==> src/rtl/seg_pkg.sv <==
// Shared types and constants for the 7-segment display path.
// Glyphs are active-high {g,f,e,d,c,b,a}; invert for common-anode segment pins.
package seg_pkg;

    localparam int BCD_W = 4;
    localparam int SEG_W = 7;
    localparam logic ANODE_OFF = 1'b1;

    typedef logic [BCD_W-1:0] bcd_t;
    typedef logic [SEG_W-1:0] seg_t;

    localparam seg_t SEG_0   = 7'h3F;
    localparam seg_t SEG_1   = 7'h06;
    localparam seg_t SEG_2   = 7'h5B;
    localparam seg_t SEG_3   = 7'h4F;
    localparam seg_t SEG_4   = 7'h66;
    localparam seg_t SEG_5   = 7'h6D;
    localparam seg_t SEG_6   = 7'h7D;
    localparam seg_t SEG_7   = 7'h07;
    localparam seg_t SEG_8   = 7'h7F;
    localparam seg_t SEG_9   = 7'h6F;
    localparam seg_t SEG_ERR = 7'h79;

    function automatic seg_t bcd_to_seg(bcd_t d);
        seg_t s;
        case (d)
            4'd0:    s = SEG_0;
            4'd1:    s = SEG_1;
            4'd2:    s = SEG_2;
            4'd3:    s = SEG_3;
            4'd4:    s = SEG_4;
            4'd5:    s = SEG_5;
            4'd6:    s = SEG_6;
            4'd7:    s = SEG_7;
            4'd8:    s = SEG_8;
            4'd9:    s = SEG_9;
            default: s = SEG_ERR;
        endcase
        return s;
    endfunction

endpackage

==> src/rtl/seg_prescaler.sv <==
// Slot cycle counter; flags describe the cycle the next clock edge produces.
module seg_prescaler
    import seg_pkg::*;
#(
    parameter int PRESCALE     = 50000,
    parameter int BLANK_CYCLES = 16
) (
    input  logic clk,
    input  logic rst,
    output logic slot_start,
    output logic blank,
    output logic slot_end
);

    localparam int CW = $clog2(PRESCALE + 1);

    logic [CW-1:0] cnt_q, cnt_d;

    always_comb begin
        slot_start = (cnt_q == '0);
        slot_end   = (cnt_q == CW'(PRESCALE - 1));
        blank      = (int'(cnt_q) < BLANK_CYCLES);
        cnt_d      = slot_end ? '0 : cnt_q + CW'(1);
    end

    always_ff @(posedge clk or posedge rst) begin
        if (rst) cnt_q <= '0;
        else     cnt_q <= cnt_d;
    end

endmodule

==> src/rtl/seg_scan_mux.sv <==
// Time-multiplexed common-anode 7-segment scanner with double-buffered digits,
// dead-time between slots and optional leading-zero blanking.
module seg_scan_mux
    import seg_pkg::*;
#(
    parameter int NUM_DIGITS   = 4,
    parameter int PRESCALE     = 50000,
    parameter int BLANK_CYCLES = 16
) (
    input  logic                        clk,
    input  logic                        rst,
    input  logic [BCD_W*NUM_DIGITS-1:0] digits_i,
    input  logic                        load_i,
    input  logic                        lz_en_i,
    output logic [BCD_W-1:0]            bcd_o,
    output logic [NUM_DIGITS-1:0]       an_o,
    output logic                        frame_o,
    output logic                        err_o
);

    localparam int IW = $clog2(NUM_DIGITS);

    logic slot_start, blank, slot_end;

    seg_prescaler #(
        .PRESCALE     (PRESCALE),
        .BLANK_CYCLES (BLANK_CYCLES)
    ) u_prescaler (
        .clk        (clk),
        .rst        (rst),
        .slot_start (slot_start),
        .blank      (blank),
        .slot_end   (slot_end)
    );

    bcd_t [NUM_DIGITS-1:0] pend_q, pend_d;
    bcd_t [NUM_DIGITS-1:0] act_q, act_d;
    logic [IW-1:0]         idx_q, idx_d;
    bcd_t                  bcd_q, bcd_d;
    logic [NUM_DIGITS-1:0] an_q, an_d;
    logic                  frame_q, frame_d;
    logic                  err_q, err_d;
    logic                  upper_nz, lz_blank;

    always_comb begin
        pend_d = load_i ? digits_i : pend_q;
        act_d  = act_q;
        // Frame boundary: a same-cycle load bypasses pending so it is not lost a frame
        if (slot_start && idx_q == '0)
            act_d = load_i ? digits_i : pend_q;
        idx_d = idx_q;
        if (slot_end)
            idx_d = (idx_q == IW'(NUM_DIGITS - 1)) ? '0 : idx_q + IW'(1);
        upper_nz = 1'b0;
        err_d    = 1'b0;
        for (int i = 0; i < NUM_DIGITS; i++) begin
            if (act_d[i] > bcd_t'(9)) err_d = 1'b1;
            if (i >= int'(idx_q) && act_d[i] != '0) upper_nz = 1'b1;
        end
        lz_blank = lz_en_i && (idx_q != '0) && !upper_nz;
        an_d = {NUM_DIGITS{ANODE_OFF}};
        if (!blank && !lz_blank) an_d[idx_q] = ~ANODE_OFF;
        bcd_d   = slot_start ? act_d[idx_q] : bcd_q;
        frame_d = slot_start && (idx_q == '0);
    end

    always_ff @(posedge clk or posedge rst) begin
        if (rst) begin
            pend_q  <= '0;
            act_q   <= '0;
            idx_q   <= '0;
            bcd_q   <= '0;
            an_q    <= {NUM_DIGITS{ANODE_OFF}};
            frame_q <= 1'b0;
            err_q   <= 1'b0;
        end else begin
            pend_q  <= pend_d;
            act_q   <= act_d;
            idx_q   <= idx_d;
            bcd_q   <= bcd_d;
            an_q    <= an_d;
            frame_q <= frame_d;
            err_q   <= err_d;
        end
    end

    assign bcd_o   = bcd_q;
    assign an_o    = an_q;
    assign frame_o = frame_q;
    assign err_o   = err_q;

endmodule
==> config.mk <==
export PLATFORM = ihp-sg13g2
export DESIGN_NAME = seg_scan_mux
export DESIGN_NICKNAME = d
export VERILOG_FILES = /design/src/rtl/seg_pkg.sv /design/src/rtl/seg_prescaler.sv /design/src/rtl/seg_scan_mux.sv
export SDC_FILE = /design/constraint.sdc
export NUM_CORES = 1
export LEC_CHECK = 0
export ABC_AREA = 0
export BUFFER_PORTS_ARGS = -buffer_cell sg13g2_buf_2
export CAP_MARGIN = 20
export CELL_PAD_IN_SITES_DETAIL_PLACEMENT = 1
export CELL_PAD_IN_SITES_GLOBAL_PLACEMENT = 1
export CORE_MARGIN = 18
export CORE_UTILIZATION = 53
export CTS_BUF_LIST = sg13g2_buf_8 sg13g2_buf_16
export CTS_CLUSTER_SIZE = 4
export DETAILED_ROUTE_END_ITERATION = 12
export HOLD_SLACK_MARGIN = 0.15
export PLACE_DENSITY_LB_ADDON = 0.3
export SLEW_MARGIN = 5
export SYNTH_ARGS = -nofsm -noshare
export SYNTH_HDL_FRONTEND = slang
export SYNTH_SLANG_ARGS = --single-unit
==> constraint.sdc <==
create_clock -name clk -period 3.5 [get_ports clk]
set_input_delay 0.525 -clock clk [delete_from_list [all_inputs] [get_ports clk]]
set_output_delay 0.525 -clock clk [all_outputs]
set_load 0.02 [all_outputs]
# == Yosys cells after proc, flatten, opt, wreduce, memory -nomap -nowiden ==
# Index checks and enable logic that the tools add are counted.
# totals
in_bits,20
reg_bits,60
word_cells,64
# classes
n_bitwise,1
n_reduce_logical,18
muxes,17
n_addsub,2
eq_ne,2
n_lt_le_gt_ge,10
# ops
cell,n
16-bit two-way mux,3
16-bit by 1-bit adder with 16-bit output (second input constant),1
16-bit == test (second input constant),1
4-bit > comparator (second input constant),4
16-bit zero test,1
16-bit by 5-bit less-than comparator with 1-bit output (second input constant),1
4-bit nonzero test,4
1-bit two-way mux,9
4-bit binary-select mux with 2-bit select,1
1-bit logical AND,8
4-bit two-way mux,2
1-bit by 2-bit >= comparator with 1-bit output (first input constant),2
4-bit NOT,1
1-bit zero test,3
2-bit by 3-bit less-than comparator with 1-bit output (second input constant),1
2-bit by 1-bit adder with 2-bit output (second input constant),1
1-bit demux with 2-bit select,1
2-bit == test (second input constant),1
2-bit by 1-bit >= comparator with 1-bit output (second input constant),1
2-bit >= comparator (first input constant),1
2-bit zero test,1
2-bit two-way mux,1
2-bit nonzero test,1

# == Depth between registers and ports, before layout ==
# Gate-level depths: netlist of the first run.
# depth
depth_word,14
ltp_mapped,7
mapped_depth_nobuf,4

# == By module ==
# Synthesis of the first run repeated with hierarchy kept, for this count alone.
# unflattened
hier_cells,207
area_unflattened_um2,4791.7
# modules_own_cells
mod,instances,area_each_um2,seq_area_each_um2,cells_per_inst
seg_scan_mux,1,3425.5,2106.5,138
seg_prescaler,1,1366.2,783.8,69

# == Worst setup path after synthesis of the first run ==
# No wires, ideal clock.
# synth_timing
path_type,input-to-reg
from,input port load_i
to,register err_q (netlist: err_o)
slack_ps,2206
setup_ps,127
arrival_time_ps,1167
path_buffers,2
stages,5
cell_sequence,buf_4 > buf_2 > mux2_1 > a221oi_1 > a21oi_1
# synth_between
elab_chain_cells,7
word_cells_on_any_way,10
classes_between,order compare (4); mux (6)
# synth_rtl
item,line_no,source
"start, declared",seg_scan_mux.sv:13,"input logic load_i,"
16-bit two-way mux (*),seg_scan_mux.sv:50,act_d = load_i ? digits_i : pend_q;
16-bit two-way mux (*),seg_scan_mux.sv:49,if (slot_start && idx_q == '0)
4-bit > comparator,seg_scan_mux.sv:57,if (act_d[i] > bcd_t'(9)) err_d = 1'b1;
1-bit two-way mux (3 in a row),seg_scan_mux.sv:57,
1-bit two-way mux (*),seg_scan_mux.sv:57,
named net err_d,seg_scan_mux.sv:42,"logic err_q, err_d;"
"end signal, assigned",seg_scan_mux.sv:83,err_q <= err_d;
"end, declared",seg_scan_mux.sv:42,
# The timed path passes the listed nets; every way through them passes the cells marked *.
# A chain may end at the register's enable or synchronous reset.

==> run summary, run 1 <==
The final antenna diode count came out at 0. The CTS clock-pin slew for the worst setup and hold paths is 30 ps. The critical path arrival is 1910 ps. The largest fanout on the critical path came out at 7. The worst-margin pin slew is 353.9 ps. The clock tree from TritonCTS is built.

The count of final max-slew check failures is 0. The global router's overall resource usage came out at 0.07965. The number of global-route vias before repair came out at 1,939. The net count after synthesis is 217. The gate count of the mapped netlist came out at 197. The worst setup slack after placement is 1791 ps. The share of the clock period used by the worst path after layout is 0.4989.

The remaining number of nets flagged by the antenna check after routing is 0. The delay of the slowest cell on the worst path came out at 300 ps. The synthesized netlist contains 29 unique library cells. The root buffer selected by CTS is buf_8.

The total standard cell area after synthesis came out at 4790 um2. Setup repair after global routing left no endpoint under its margin. The share of the core filled with cells is 0.6758. The initial antenna violation count came out at 0.

The initial cell density of the core is 0.5584. The post-detailed-route DRC marker count is 0. The hold violation count in the final report came out at 0.

The worst-case hold slack came out at 294.2 ps. In this run the worst setup path terminates at act_q[6]. The depth of the CTS H-tree came out at 4. The core outline area is 8578 um2.

The min-delay analysis places its worst path in the category reg -> reg. In this run the critical register-to-register path is captured at act_q[6]. The relative max-transition margin came out at 0.8588.

Summing internal, switching and leakage power gives 0.001967 W. Setup violations remaining at the end of the flow were counted as 0. The highest achievable clock rate came out at 0.5727 GHz. The number of ports placed on the die boundary came out at 30. The global placer's final weighted congestion is 0.4941. Power spread over the standard cell area amounts to 339.3 nW/um2. The maximum buffer depth of the clock tree came out at 2. The part of the Yosys area used for sequential elements came out at 0.6034. The setup path with the least slack is of type reg -> reg.

The width of the chip is 131.1 um. STA classifies the critical path endpoint as a flop. The count of maximum capacitance violations is 0.

The length in cells of the worst reg-to-reg path came out at 6. In the synthesized netlist, the cells that appear most often are 59 x dfrbpq_1, 34 x mux2_1, 13 x xnor2_1. The max-fanout violation count came out at 1. The worst register-to-register path begins at u_prescaler.cnt_q[4]. The per-instance average area after synthesis came out at 24.31 um2.

Measured along the y axis, the die boundary spans 131.1 um. The worst vdd rail ir drop is 2949 uV. The worst path in the final design needs a cycle of 1746 ps, including I/O delays and setup.

The static leakage power is 199.5 nW. Detailed placement ended at an HPWL of 6093 um. The number of nets in the finished design came out at 272. The number of buffer cells added on primary ports is 29. The checks that failed: max-fanout violations. The count of cells resized by post-cts repair came out at 0. The worst-skew pair later-pin latency came out at 290 ps.

Clock skew on the completed layout was measured at 7.222 ps. Compared with the post-synthesis result, the final layout area differs by 21.02%. By instance count, the leading cell after synthesis is dfrbpq_1.

After detailed routing, the number of vias per cell comes to 7.043. Setup slack on the worst reg-to-reg path comes out at 1750 ps. The total overflow left after global routing is 0. The final layout contains routed wiring with a total length of 9237 um. STA classifies the critical path startpoint as a flop. For this block, the initial DRC count from the detailed router was 106.

The required time of the critical path came out at 3670 ps. In the synthesized netlist the dominant register cell turns out to be dfrbpq_1. The first-pass iteration count of the detailed router is 4.

In the post-synthesis netlist, the biggest area contributors are dfrbpq_1 60%, mux2_1 13%, xnor2_1 3.9%. The die covers 17,180 um2. The number of well taps came out at 0. Dividing the detail-routed wire length by the instance count gives 36.22 um. For this run, the number of Yosys warnings is 1. The number of buffers created by CTS is 17. The accumulated negative setup slack came out at 0 ps.

The run finished, with violations left. The fraction of layout instances using a drive strength above 1 came out at 0.2039. The first-pass GRT wire length is 14,450 um. The smallest setup slack after layout is 1754 ps. The clock sink count is 59.

Traced cell by cell, the critical path runs through nor4_2, and4_1, and2_2, buf_1, buf_1, mux2_1. In this run the worst setup path begins at u_prescaler.cnt_q[4]. The standard cell with the maximum stage delay on the critical path is and4_1. The share of the synthesized area in the top cell type came out at 0.6034. The number of placement rows is 24. The total setup buffers inserted after CTS is 0. The leading area contributor after synthesis is dfrbpq_1.

The maximum number of pins on one net before global-route repair came out at 17. The number of fill cells came out at 444. The total of hold buffers inserted after clock tree synthesis came out at 0. In this run, synthesis produced a sequential element count of 59.

The critical path's most frequent cell is buf_1. The overall via count from detail_route is 1,796.
-- where the power goes --
part           internal, W  switching [W]
Combinational    0.0000357      0.0000367
Sequential        0.000939      0.0000150
Clock             0.000686       0.000254
-- critical path, delay by kind of cell (launching register included) --
kind | cells | cell delay (ps)
simple gates | 3 | 720
mux | 1 | 220
buf+inv | 2 | 440
flops | 1 | 250
-- sequential cells by signal, indices dropped and copies added (netlist names) --
name / cells
frame_o: 1
act_q: 15
idx_q: 2
u_prescaler.cnt_q: 16
err_o: 1
an_o: 4
bcd_o: 4
pend_q: 16
-- cell usage in the layout (no fill, tap or decap), types with 6 or more instances in the layout --
cell type,count
nand4_1,9
buf_16,16
nor2_1,9
xnor2_1,13
buf_1,14
nand2_1,7
nor4_1,6
dfrbpq_1,59
mux2_1,34
buf_2,29
inv_1,13
-- area by class of cell --
class                           instances  area [um2]  share of cell area
Clock buffer                           17       749.3              0.1293
Clock inverter                          5       27.22            0.004695
Inverter                                8       43.55            0.007512
Multi-Input combinational cell        123        1722              0.2970
Sequential cell                        59        2890              0.4986
Timing Repair Buffer                   43       364.7             0.06291
-- metrics by stage --
stage / instance area (um2) / std cells
global route: 5797 / 255
floorplan: 4790 / 197
global placement: 5020 / 233
detailed placement: 5020 / 233
finish: 5797 / 255
CTS: 5797 / 255
-- routing by layer --
layer | vias to the layer above | GRT usage | routed length (um)
Metal1 | 883 | - | -
Metal2 | 862 | 0.2220 | 5255
Metal3 | 51 | 0.1103 | 3692
Metal4 | 0 | 0.001369 | 289
Metal5 | - | 0 | 0
-- logic make-up (layout without fill, tap and decap cells) --
| logic type | count (synthesis) | count (layout) | share of synthesized area |
|---|---|---|---|
| AOI/OAI and AO/OA | 9 | 9 | 0.01932 |
| muxes | 38 | 38 | 0.1606 |
| DFF | 59 | 59 | 0.6034 |
| buffers and inverters | 15 | 73 | 0.03712 |
| xor gates and xnor gates | 17 | 17 | 0.05152 |
| and+or+nand+nor | 59 | 59 | 0.1280 |
-- worst min path at each step --
stage                         startpoint              endpoint  slack [ps]  cells after the start
floorplan           u_prescaler.cnt_q[3]  u_prescaler.cnt_q[3]         280                      1
global placement                idx_q[1]               an_o[0]         280                      1
detailed placement              idx_q[1]               an_o[0]         290                      1
CTS                             idx_q[1]               an_o[0]         280                      1
global route                    idx_q[1]               an_o[0]         300                      1
finish                          idx_q[1]               an_o[0]         290                      1
Power figures use the tool's default switching activity.
==> run 2, diff against run 1 <==
Settings changed: CORE_UTILIZATION 53 to 49.
Clock period 3.5 ns to 1.64 ns, I/O delays scaled along.
==> run 2 against run 1 <==
Compared with the run above:
- the flow still finishes with violations (max-fanout violations)
- via count decreased by 8.2%
- count of clock-buffer cells in the layout did not move
- sequential cell count unchanged
- clock power increased by 110%
- global-route usage shrank 1.7 points
- largest cell class unchanged
- sequential share of layout area is 0.34 points lower
- largest power group unchanged
- die area grew 5.9%
- first-iteration DRC count down 32%
==> run summary, run 2 (synthesized netlist as in run 1, its figures left out) <==
The clock tree from TritonCTS is built (unchanged). The worst-margin pin slew came to 308.3 ps (was 353.9 ps). The leading cell type in the layout, fill and taps excluded is dfrbpq_1 (unchanged).

The worst vdd rail ir drop is 3505 uV (was 2949 uV). The switching share of total power is 0.1478 (was 0.1552). The remaining number of nets flagged by the antenna check after routing is 0 (unchanged). The count of maximum capacitance violations is 0 (unchanged). The number of global-route vias before repair came out at 1,905 (was 1,939). The max-fanout violation count was 1 (unchanged). The proportion of power drawn by combinational gates is 0.035 (was 0.037). The class of the most critical hold timing path is in -> reg (was reg -> reg).

The part of the total power dissipated in sequential elements is 0.488 (was 0.485). The global router's overall resource usage came out at 0.06229 (was 0.07965). The family with the most delay on the worst path was simple AND/OR/NAND/NOR gates (unchanged). The type of the worst setup path is reg -> reg (unchanged).

The static leakage power is 243.7 nW (was 199.5 nW). The number of setup violations in the final report came out at 0 (unchanged). The overall via count from detail_route came out at 1,649 (was 1,796). The fraction of layout instances using a drive strength above 1 is 0.2077 (was 0.2039). The accumulated negative setup slack came out at 0 ps (unchanged). The vertical die dimension was 134.9 um (was 131.1 um).

The shortest period the worst path allows came to 1361 ps (was 1746 ps). The share of the clock period used by the worst path after layout was 0.8301 (was 0.4989). The vias per cell is 6.342 (was 7.043). The initial cell density of the core is 0.5151 (was 0.5584). The footprint of the multi-input gates is 1722 um2 (unchanged). The CTS clock-pin slew for the worst setup and hold paths is 30 ps (about the same). The count of cells resized by post-cts repair came out at 0 (unchanged). The number of fill cells was 500 (was 444). Ordered cell list for the critical path: nor4_2, and4_1, and2_2, buf_1, mux2_1 (was nor4_2, and4_1, and2_2, buf_1, buf_1, mux2_1).

The standard cell with the maximum stage delay on the critical path is dfrbpq_1 (was and4_1). The number of gates on the worst path with buffers counted is 5 (was 6). The relative max-transition margin is 0.8771 (was 0.8588).

The length in cells of the worst reg-to-reg path is 5 (was 6). The core outline area came out at 9299 um2 (was 8578 um2). The total setup buffers inserted after CTS was 0 (unchanged). The highest achievable clock rate is 0.7346 GHz (was 0.5727 GHz). The number of buffers created by CTS came out at 17 (unchanged). The number of nets in the finished design is 277 (was 272).

The number of DRC violations after detailed-routing iteration 0 is 72 (was 106). The register cell area after layout came to 2890 um2 (unchanged). The first-pass iteration count of the detailed router came out at 4 (unchanged). The overall power came to 0.004161 W (was 0.001967 W). The placed wire-length estimate came out at 5519 um (was 6093 um). The initial antenna violation count was 0 (unchanged). The first-pass GRT wire length came to 12,030 um (was 14,450 um). Violations in the final reports: max-fanout violations (unchanged). The routed wire length per instance came out at 28.54 um (was 36.22 um). The clock sink count came out at 59 (unchanged). The final antenna diode count came to 0 (unchanged). The critical path arrival came out at 1530 ps (was 1910 ps). The number of well taps came to 0 (unchanged). The portion of total power attributed to the clock network was 0.476 (was 0.478). The largest fanout on the critical path came out at 8 (was 7). The number of buffer cells added on primary ports is 29 (unchanged). The count of cells along the worst hold path was 3 (was 1). The overall overflow remaining after global route was 0 (unchanged). The required time of the critical path came out at 1800 ps (was 3670 ps). Commonest cells after routing, fill and taps aside: 59 x dfrbpq_1, 34 x mux2_1, 31 x buf_2 (was 59 x dfrbpq_1, 34 x mux2_1, 29 x buf_2). Setup repair after global routing missed its margin: false (unchanged). The switching power total was 0.0006148 W (was 0.0003053 W). The sum of buffers and inverters on the critical path is 1 (was 2). The total of hold buffers inserted after clock tree synthesis came to 0 (unchanged). Registers with the most flip-flops: pend_q x16, u_prescaler.cnt_q x16, act_q x15 (unchanged).

The post-detailed-route DRC marker count came out at 0 (unchanged). The critical path startpoint category is a flop (unchanged). The number of placement rows came out at 25 (was 24). The total power divided by cell area is 712.8 nW/um2 (was 339.3 nW/um2).

The area of the die came out at 18,190 um2 (was 17,180 um2). The final instance count without filler cells came out at 260 (was 255). The critical path capture point type is a flop (unchanged).

The depth of the CTS H-tree came out at 4 (unchanged). The maximum buffer depth of the clock tree is 2 (unchanged). The share of the core filled with cells came out at 0.6277 (was 0.6758). The delay of the slowest cell on the worst path is 230 ps (was 300 ps). The hold violation count in the final report came out at 0 (unchanged). The maximum number of pins on one net before global-route repair is 17 (unchanged). Result of the run: finished, violations left (unchanged). The number of ports placed on the die boundary is 30 (unchanged).

The internal power summed over all cells came out at 0.003546 W (was 0.001661 W). The width of the chip is 134.9 um (was 131.1 um). The count of final max-slew check failures came out at 0 (unchanged). The signed area change from the synthesized netlist to the final layout is 21.86% (was 21.02%). The worst-skew pair later-pin latency came to 290 ps (about the same). The worst-case hold slack was 173.8 ps (was 294.2 ps). The root buffer selected by CTS is buf_8 (unchanged). The routed wire length is 7420 um (was 9237 um).

The worst setup skew after layout came out at 4.082 ps (was 7.222 ps). The instance count after placement with tap cells included came to 238 (was 233). The global placer's final weighted congestion came out at 0.4891 (was 0.4941).
-- run 2: power groups by stage --
stage          registers, W  clock network (W)   logic, W
2_1_floorplan       0.00204                  0  0.0000912
3_3_place_gp        0.00205                  0   0.000146
3_5_place_dp        0.00205                  0   0.000148
4_1_cts             0.00203            0.00202   0.000149
5_1_grt             0.00204            0.00208   0.000163
6_report            0.00203            0.00198   0.000147
-- run 2: worst reg2reg max path: cells and delay by family (launching register included) --
| family | cells | stage delay [ps] |
|---|---|---|
| and+or+nand+nor | 3 | 600 |
| buffers and inverters | 1 | 210 |
| muxes | 1 | 210 |
| DFF | 1 | 230 |
-- run 2: metrics by stage --
stage / instance area (um2) / worst slack (ps)
final: 5837 / 278.7
after global routing: 5837 / 177.7
after CTS: 5837 / 269.5
after detailed placement: 5060 / 283.6
after global placement: 5060 / 335.7
after floorplan: 4790 / 151.3
-- run 2: final cells by class --
class,count,area share
Sequential cell,59,0.4952
Multi-Input combinational cell,123,0.2950
Clock buffer,17,0.1284
Timing Repair Buffer,48,0.06932
Inverter,8,0.007460
Clock inverter,5,0.004663
-- run 2: per-layer routing --
metal   wire length [um]  part of all wire  track usage  vias to the layer above
Metal1                 -                 -            -                      883
Metal2              3650              0.49       0.1388                      759
Metal3              3698              0.50       0.1127                        7
Metal4                72            0.0097            0                        0
Metal5                 0                 0            0                        -
-- run 2: worst paths after layout --
kind / from / to / slack [ps]
worst max-delay path: u_prescaler.cnt_q[4] / act_q[4] / 280
worst min-delay path: digits_i[7] / pend_q[7] / 170
min in group asynchronous: rst / pend_q[8] / 270
worst min register to register: bcd_o[0] / bcd_o[0] / 310
worst max register to register: u_prescaler.cnt_q[4] / act_q[4] / 280
max in group asynchronous: rst / pend_q[1] / 920
==> run 3, diff against run 2 <==
Settings changed: ABC_AREA 0 to 1, CORE_UTILIZATION 49 to 46.
Clock period 1.64 ns to 1.3 ns, I/O delays scaled along.
==> run 3 against run 2 <==
Compared with the run above:
- the run ends with max-fanout violations, negative setup slack unresolved
- synthesized cell count is 54% higher
- final cell count is 78% higher
- total power is 30% higher
- combinational power is 90% higher
- core utilization is 5.3 points higher
- sequential share of layout area is 8.6 points lower
- sequential cell count is 1 higher
- synthesized area is 4.0% higher
- sequential power is 27% higher
- critical endpoint is now err_o
- largest power group unchanged
==> run summary, run 3 <==
Result of the run: finished, violations left (unchanged). Violations in the final reports: max-fanout violations, negative setup slack (was max-fanout violations). The portion of total power attributed to the clock network is 0.472 (was 0.476). Setup repair after global routing missed its margin: true (was false).

The core outline area is 10,580 um2 (was 9299 um2). The depth of the CTS H-tree is 4 (unchanged). The most instantiated library cell after synthesis is dfrbpq_1 (unchanged). The clock sink count came to 60 (was 59).

The remaining number of nets flagged by the antenna check after routing is 0 (unchanged). The maximum buffer depth of the clock tree is 2 (unchanged). The smallest setup slack after layout came out at -236.1 ps (was 278.7 ps).

The net count after synthesis was 324 (was 217). Commonest cells after routing, fill and taps aside: 74 x buf_1, 55 x dfrbpq_1, 54 x buf_2 (was 59 x dfrbpq_1, 34 x mux2_1, 31 x buf_2). The register cell area after layout came out at 2948 um2 (was 2890 um2). The placed wire-length estimate is 7354 um (was 5519 um). Synth top cells by count: 60 x dfrbpq_1, 47 x nand2_1, 42 x inv_1 (was 59 x dfrbpq_1, 34 x mux2_1, 13 x xnor2_1). The family with the most delay on the worst path is buffers and inverters (was simple AND/OR/NAND/NOR gates). The number of buffers created by CTS came out at 17 (unchanged).

The maximum number of pins on one net before global-route repair came out at 17 (unchanged). The share of the core filled with cells is 0.6806 (was 0.6277). The critical path startpoint category is a flop (unchanged). The first-pass iteration count of the detailed router came out at 4 (unchanged). The length of routed Metal3 wiring is 4861 um (was 3698 um).

The critical path capture point type is a flop (unchanged). The number of distinct library cells after synthesis is 24 (was 29). The class of the most critical hold timing path was in -> async (was in -> reg). The number of placement rows is 27 (was 25). The fraction of layout instances using a drive strength above 1 is 0.3045 (was 0.2077). The routed wire length is 13,490 um (was 7420 um). The vertical die dimension was 140.1 um (was 134.9 um). The number of synthesis warnings is 1 (unchanged). The total standard cell area after synthesis came out at 4982 um2 (was 4790 um2).

The initial antenna violation count is 0 (unchanged). The share of the synthesized area in the top cell type was 0.5900 (was 0.6034). The number of DRC violations after detailed-routing iteration 0 is 173 (was 72).

The post-detailed-route DRC marker count was 0 (unchanged). The part of the total power dissipated in sequential elements came out at 0.476 (was 0.488). The post-synthesis sequential element count came out at 60 (was 59). The instance count after placement with tap cells included was 402 (was 238). The leading area contributor after synthesis was dfrbpq_1 (unchanged).

The count of maximum capacitance violations is 0 (unchanged). Ordered cell list for the critical path: inv_1, nand2_2, nor2_2, nand4_1, buf_4, buf_2, nand2_2, o21ai_1, buf_2, buf_1, o21ai_1, nand3_1 (was nor4_2, and4_1, and2_2, buf_1, mux2_1). The worst-case hold slack came out at 166.5 ps (was 173.8 ps).

The global router's overall resource usage is 0.09861 (was 0.06229). The signed area change from the synthesized netlist to the final layout came to 44.54% (was 21.86%). The vias per cell came to 5.985 (was 6.342). Registers with the most flip-flops: act_q x16, pend_q x16, u_prescaler.cnt_q x16 (was pend_q x16, u_prescaler.cnt_q x16, act_q x15). The sum of buffers and inverters on the critical path came out at 5 (was 1). The worst-skew pair later-pin latency is 290 ps (about the same). The top flip-flop cell by instance count after synthesis is dfrbpq_1 (unchanged). The highest achievable clock rate is 0.6510 GHz (was 0.7346 GHz). The clock tree from TritonCTS was built (unchanged). The CTS clock-pin slew for the worst setup and hold paths came out at 30 ps (about the same). The width of the chip came out at 140.1 um (was 134.9 um). The count of final max-slew check failures was 0 (unchanged). The standard cell with the maximum stage delay on the critical path is dfrbpq_1 (unchanged). The switching power total was 0.0008968 W (was 0.0006148 W). The final antenna diode count came to 0 (unchanged). The number of nets in the finished design came out at 481 (was 277). The worst-case register-to-register setup slack came out at -240 ps (was 280 ps).

The end of the worst register-to-register path is err_o (was act_q[4]). The root buffer selected by CTS is buf_8 (unchanged). The overall via count from detail_route came out at 2,771 (was 1,649). The relative max-transition margin came out at 0.8948 (was 0.8771). The hold violation count in the final report came out at 0 (unchanged). The length of routed Metal4 wiring came to 714 um (was 72 um). The type of the worst setup path is reg -> reg (unchanged). The worst setup skew after layout came out at 5.312 ps (was 4.082 ps). The number of well taps is 0 (unchanged). The total routed wire length on the Metal2 layer is 7917 um (was 3650 um). The part of the Yosys area used for sequential elements is 0.5900 (was 0.6034). Main area contributors after synthesis: dfrbpq_1 59%, nand2_1 6.8%, nand2b_1 4.9% (was dfrbpq_1 60%, mux2_1 13%, xnor2_1 3.9%). The static leakage power is 217.5 nW (was 243.7 nW). The number of setup violations in the final report came out at 17 (was 0). The leading cell type in the layout, fill and taps excluded is buf_1 (was dfrbpq_1). The shortest period the worst path allows came out at 1536 ps (was 1361 ps). The routed wire length per instance is 29.14 um (was 28.54 um).

The max-fanout violation count came out at 1 (unchanged). The number of fill cells was 677 (was 500). The worst-margin pin slew is 263.8 ps (was 308.3 ps). The overall overflow remaining after global route is 0 (unchanged).

The per-instance average area after synthesis is 16.39 um2 (was 24.31 um2). The proportion of power drawn by combinational gates is 0.052 (was 0.035). The global placer's final weighted congestion was 0.4544 (was 0.4891). The total power divided by cell area came to 753.6 nW/um2 (was 712.8 nW/um2). The number of buffer cells added on primary ports came out at 29 (unchanged).

The footprint of the multi-input gates is 1874 um2 (was 1722 um2). The initial cell density of the core is 0.4709 (was 0.5151). The share of the clock period used by the worst path after layout came out at 1.182 (was 0.8301). The internal power summed over all cells was 0.004530 W (was 0.003546 W). The largest fanout on the critical path is 6 (was 8). The area of the die came to 19,620 um2 (was 18,190 um2). The number of global-route vias before repair came to 2,818 (was 1,905). The switching share of total power came to 0.1653 (was 0.1478). The required time of the critical path came out at 1450 ps (was 1800 ps). The first-pass GRT wire length came out at 20,780 um (was 12,030 um).

The length in cells of the worst reg-to-reg path is 12 (was 5). The final instance count without filler cells came to 463 (was 260). The critical path arrival is 1690 ps (was 1530 ps). The worst vdd rail ir drop is 9366 uV (was 3505 uV).

The startpoint of the most critical register-to-register path is u_prescaler.cnt_q[3] (was u_prescaler.cnt_q[4]). The number of ports placed on the die boundary came out at 30 (unchanged). The delay of the slowest cell on the worst path came to 190 ps (was 230 ps). The gate count of the mapped netlist is 304 (was 197).
[run 3: cell types whose count changed after synthesis, moves of 5 or more]
cell and delta:
inv_1 +34, nand2b_1 +26, nor4_1 -6, mux2_1 -28
nand3_1 +13, nand4_1 -6, nor2b_1 +5, buf_1 +6
nand2_1 +40, o21ai_1 +14, nor2_1 +22, xnor2_1 -8
[run 3: cell type report]
| cell class | count | area share |
|---|---|---|
| Sequential cell | 60 | 0.4094 |
| Multi-Input combinational cell | 193 | 0.2603 |
| Timing Repair Buffer | 146 | 0.1880 |
| Clock buffer | 17 | 0.1041 |
| Inverter | 43 | 0.03527 |
| Clock inverter | 4 | 0.003023 |
[run 3: stage by stage]
stage | power, W | setup slack [ps] | setup TNS (ps) | cell area [um2]
after global placement | 0.002807 | -108.7 | -740.5 | 5812
after CTS | 0.005384 | -93.10 | -631.7 | 7123
after global routing | 0.005564 | -292.9 | -3656 | 7201
final | 0.005427 | -236.1 | -2099 | 7201
after detailed placement | 0.002817 | -165.7 | -1265 | 5812
after floorplan | 0.002709 | -80.40 | -120.1 | 4986
[run 3: power groups by stage]
stage / logic [W] / registers, W / clock network [W]
2_1_floorplan: 0.000115 / 0.00259 / 0
3_3_place_gp: 0.000215 / 0.00259 / 0
3_5_place_dp: 0.000222 / 0.00260 / 0
4_1_cts: 0.000253 / 0.00258 / 0.00255
5_1_grt: 0.000303 / 0.00259 / 0.00267
6_report: 0.000280 / 0.00258 / 0.00256
[run 3: routing by layer]
metal / vias up / part of all wire / global-route usage
Metal2: 1360 / 0.59 / 0.2910
Metal1: 1320 / - / -
Metal4: 0 / 0.053 / 0.003829
Metal5: - / 0 / 0
Metal3: 91 / 0.36 / 0.1222
[run 3: how the worst max path moves through the flow]
| stage | end | startpoint | cells after the start |
|---|---|---|---|
| after floorplan | u_prescaler.cnt_q[15] | u_prescaler.cnt_q[0] | 11 |
| after global placement | an_o[2] | u_prescaler.cnt_q[5] | 13 |
| after detailed placement | an_o[3] | u_prescaler.cnt_q[0] | 13 |
| after CTS | bcd_o[1] | u_prescaler.cnt_q[8] | 13 |
| after global routing | err_o | u_prescaler.cnt_q[0] | 12 |
| final | err_o | u_prescaler.cnt_q[3] | 12 |
[run 3: cells by family (layout without fill, tap and decap cells)]
group / Yosys count / in the layout / synth area share
buf+inv: 51 / 210 / 0.06045
mux: 6 / 6 / 0.02185
compound gates: 25 / 25 / 0.04588
xor+xnor: 7 / 7 / 0.02039
simple gates: 155 / 155 / 0.2615
flops: 60 / 60 / 0.5900
[run 3: repair_timing]
item	4_1_cts	5_1_grt
setup endpoints to repair	12	34
hold buffers	6	0
cloned	0	0
pin swaps	20	17
hold endpoints to repair	6	0
setup buffers	37	13
resized for setup	43	31
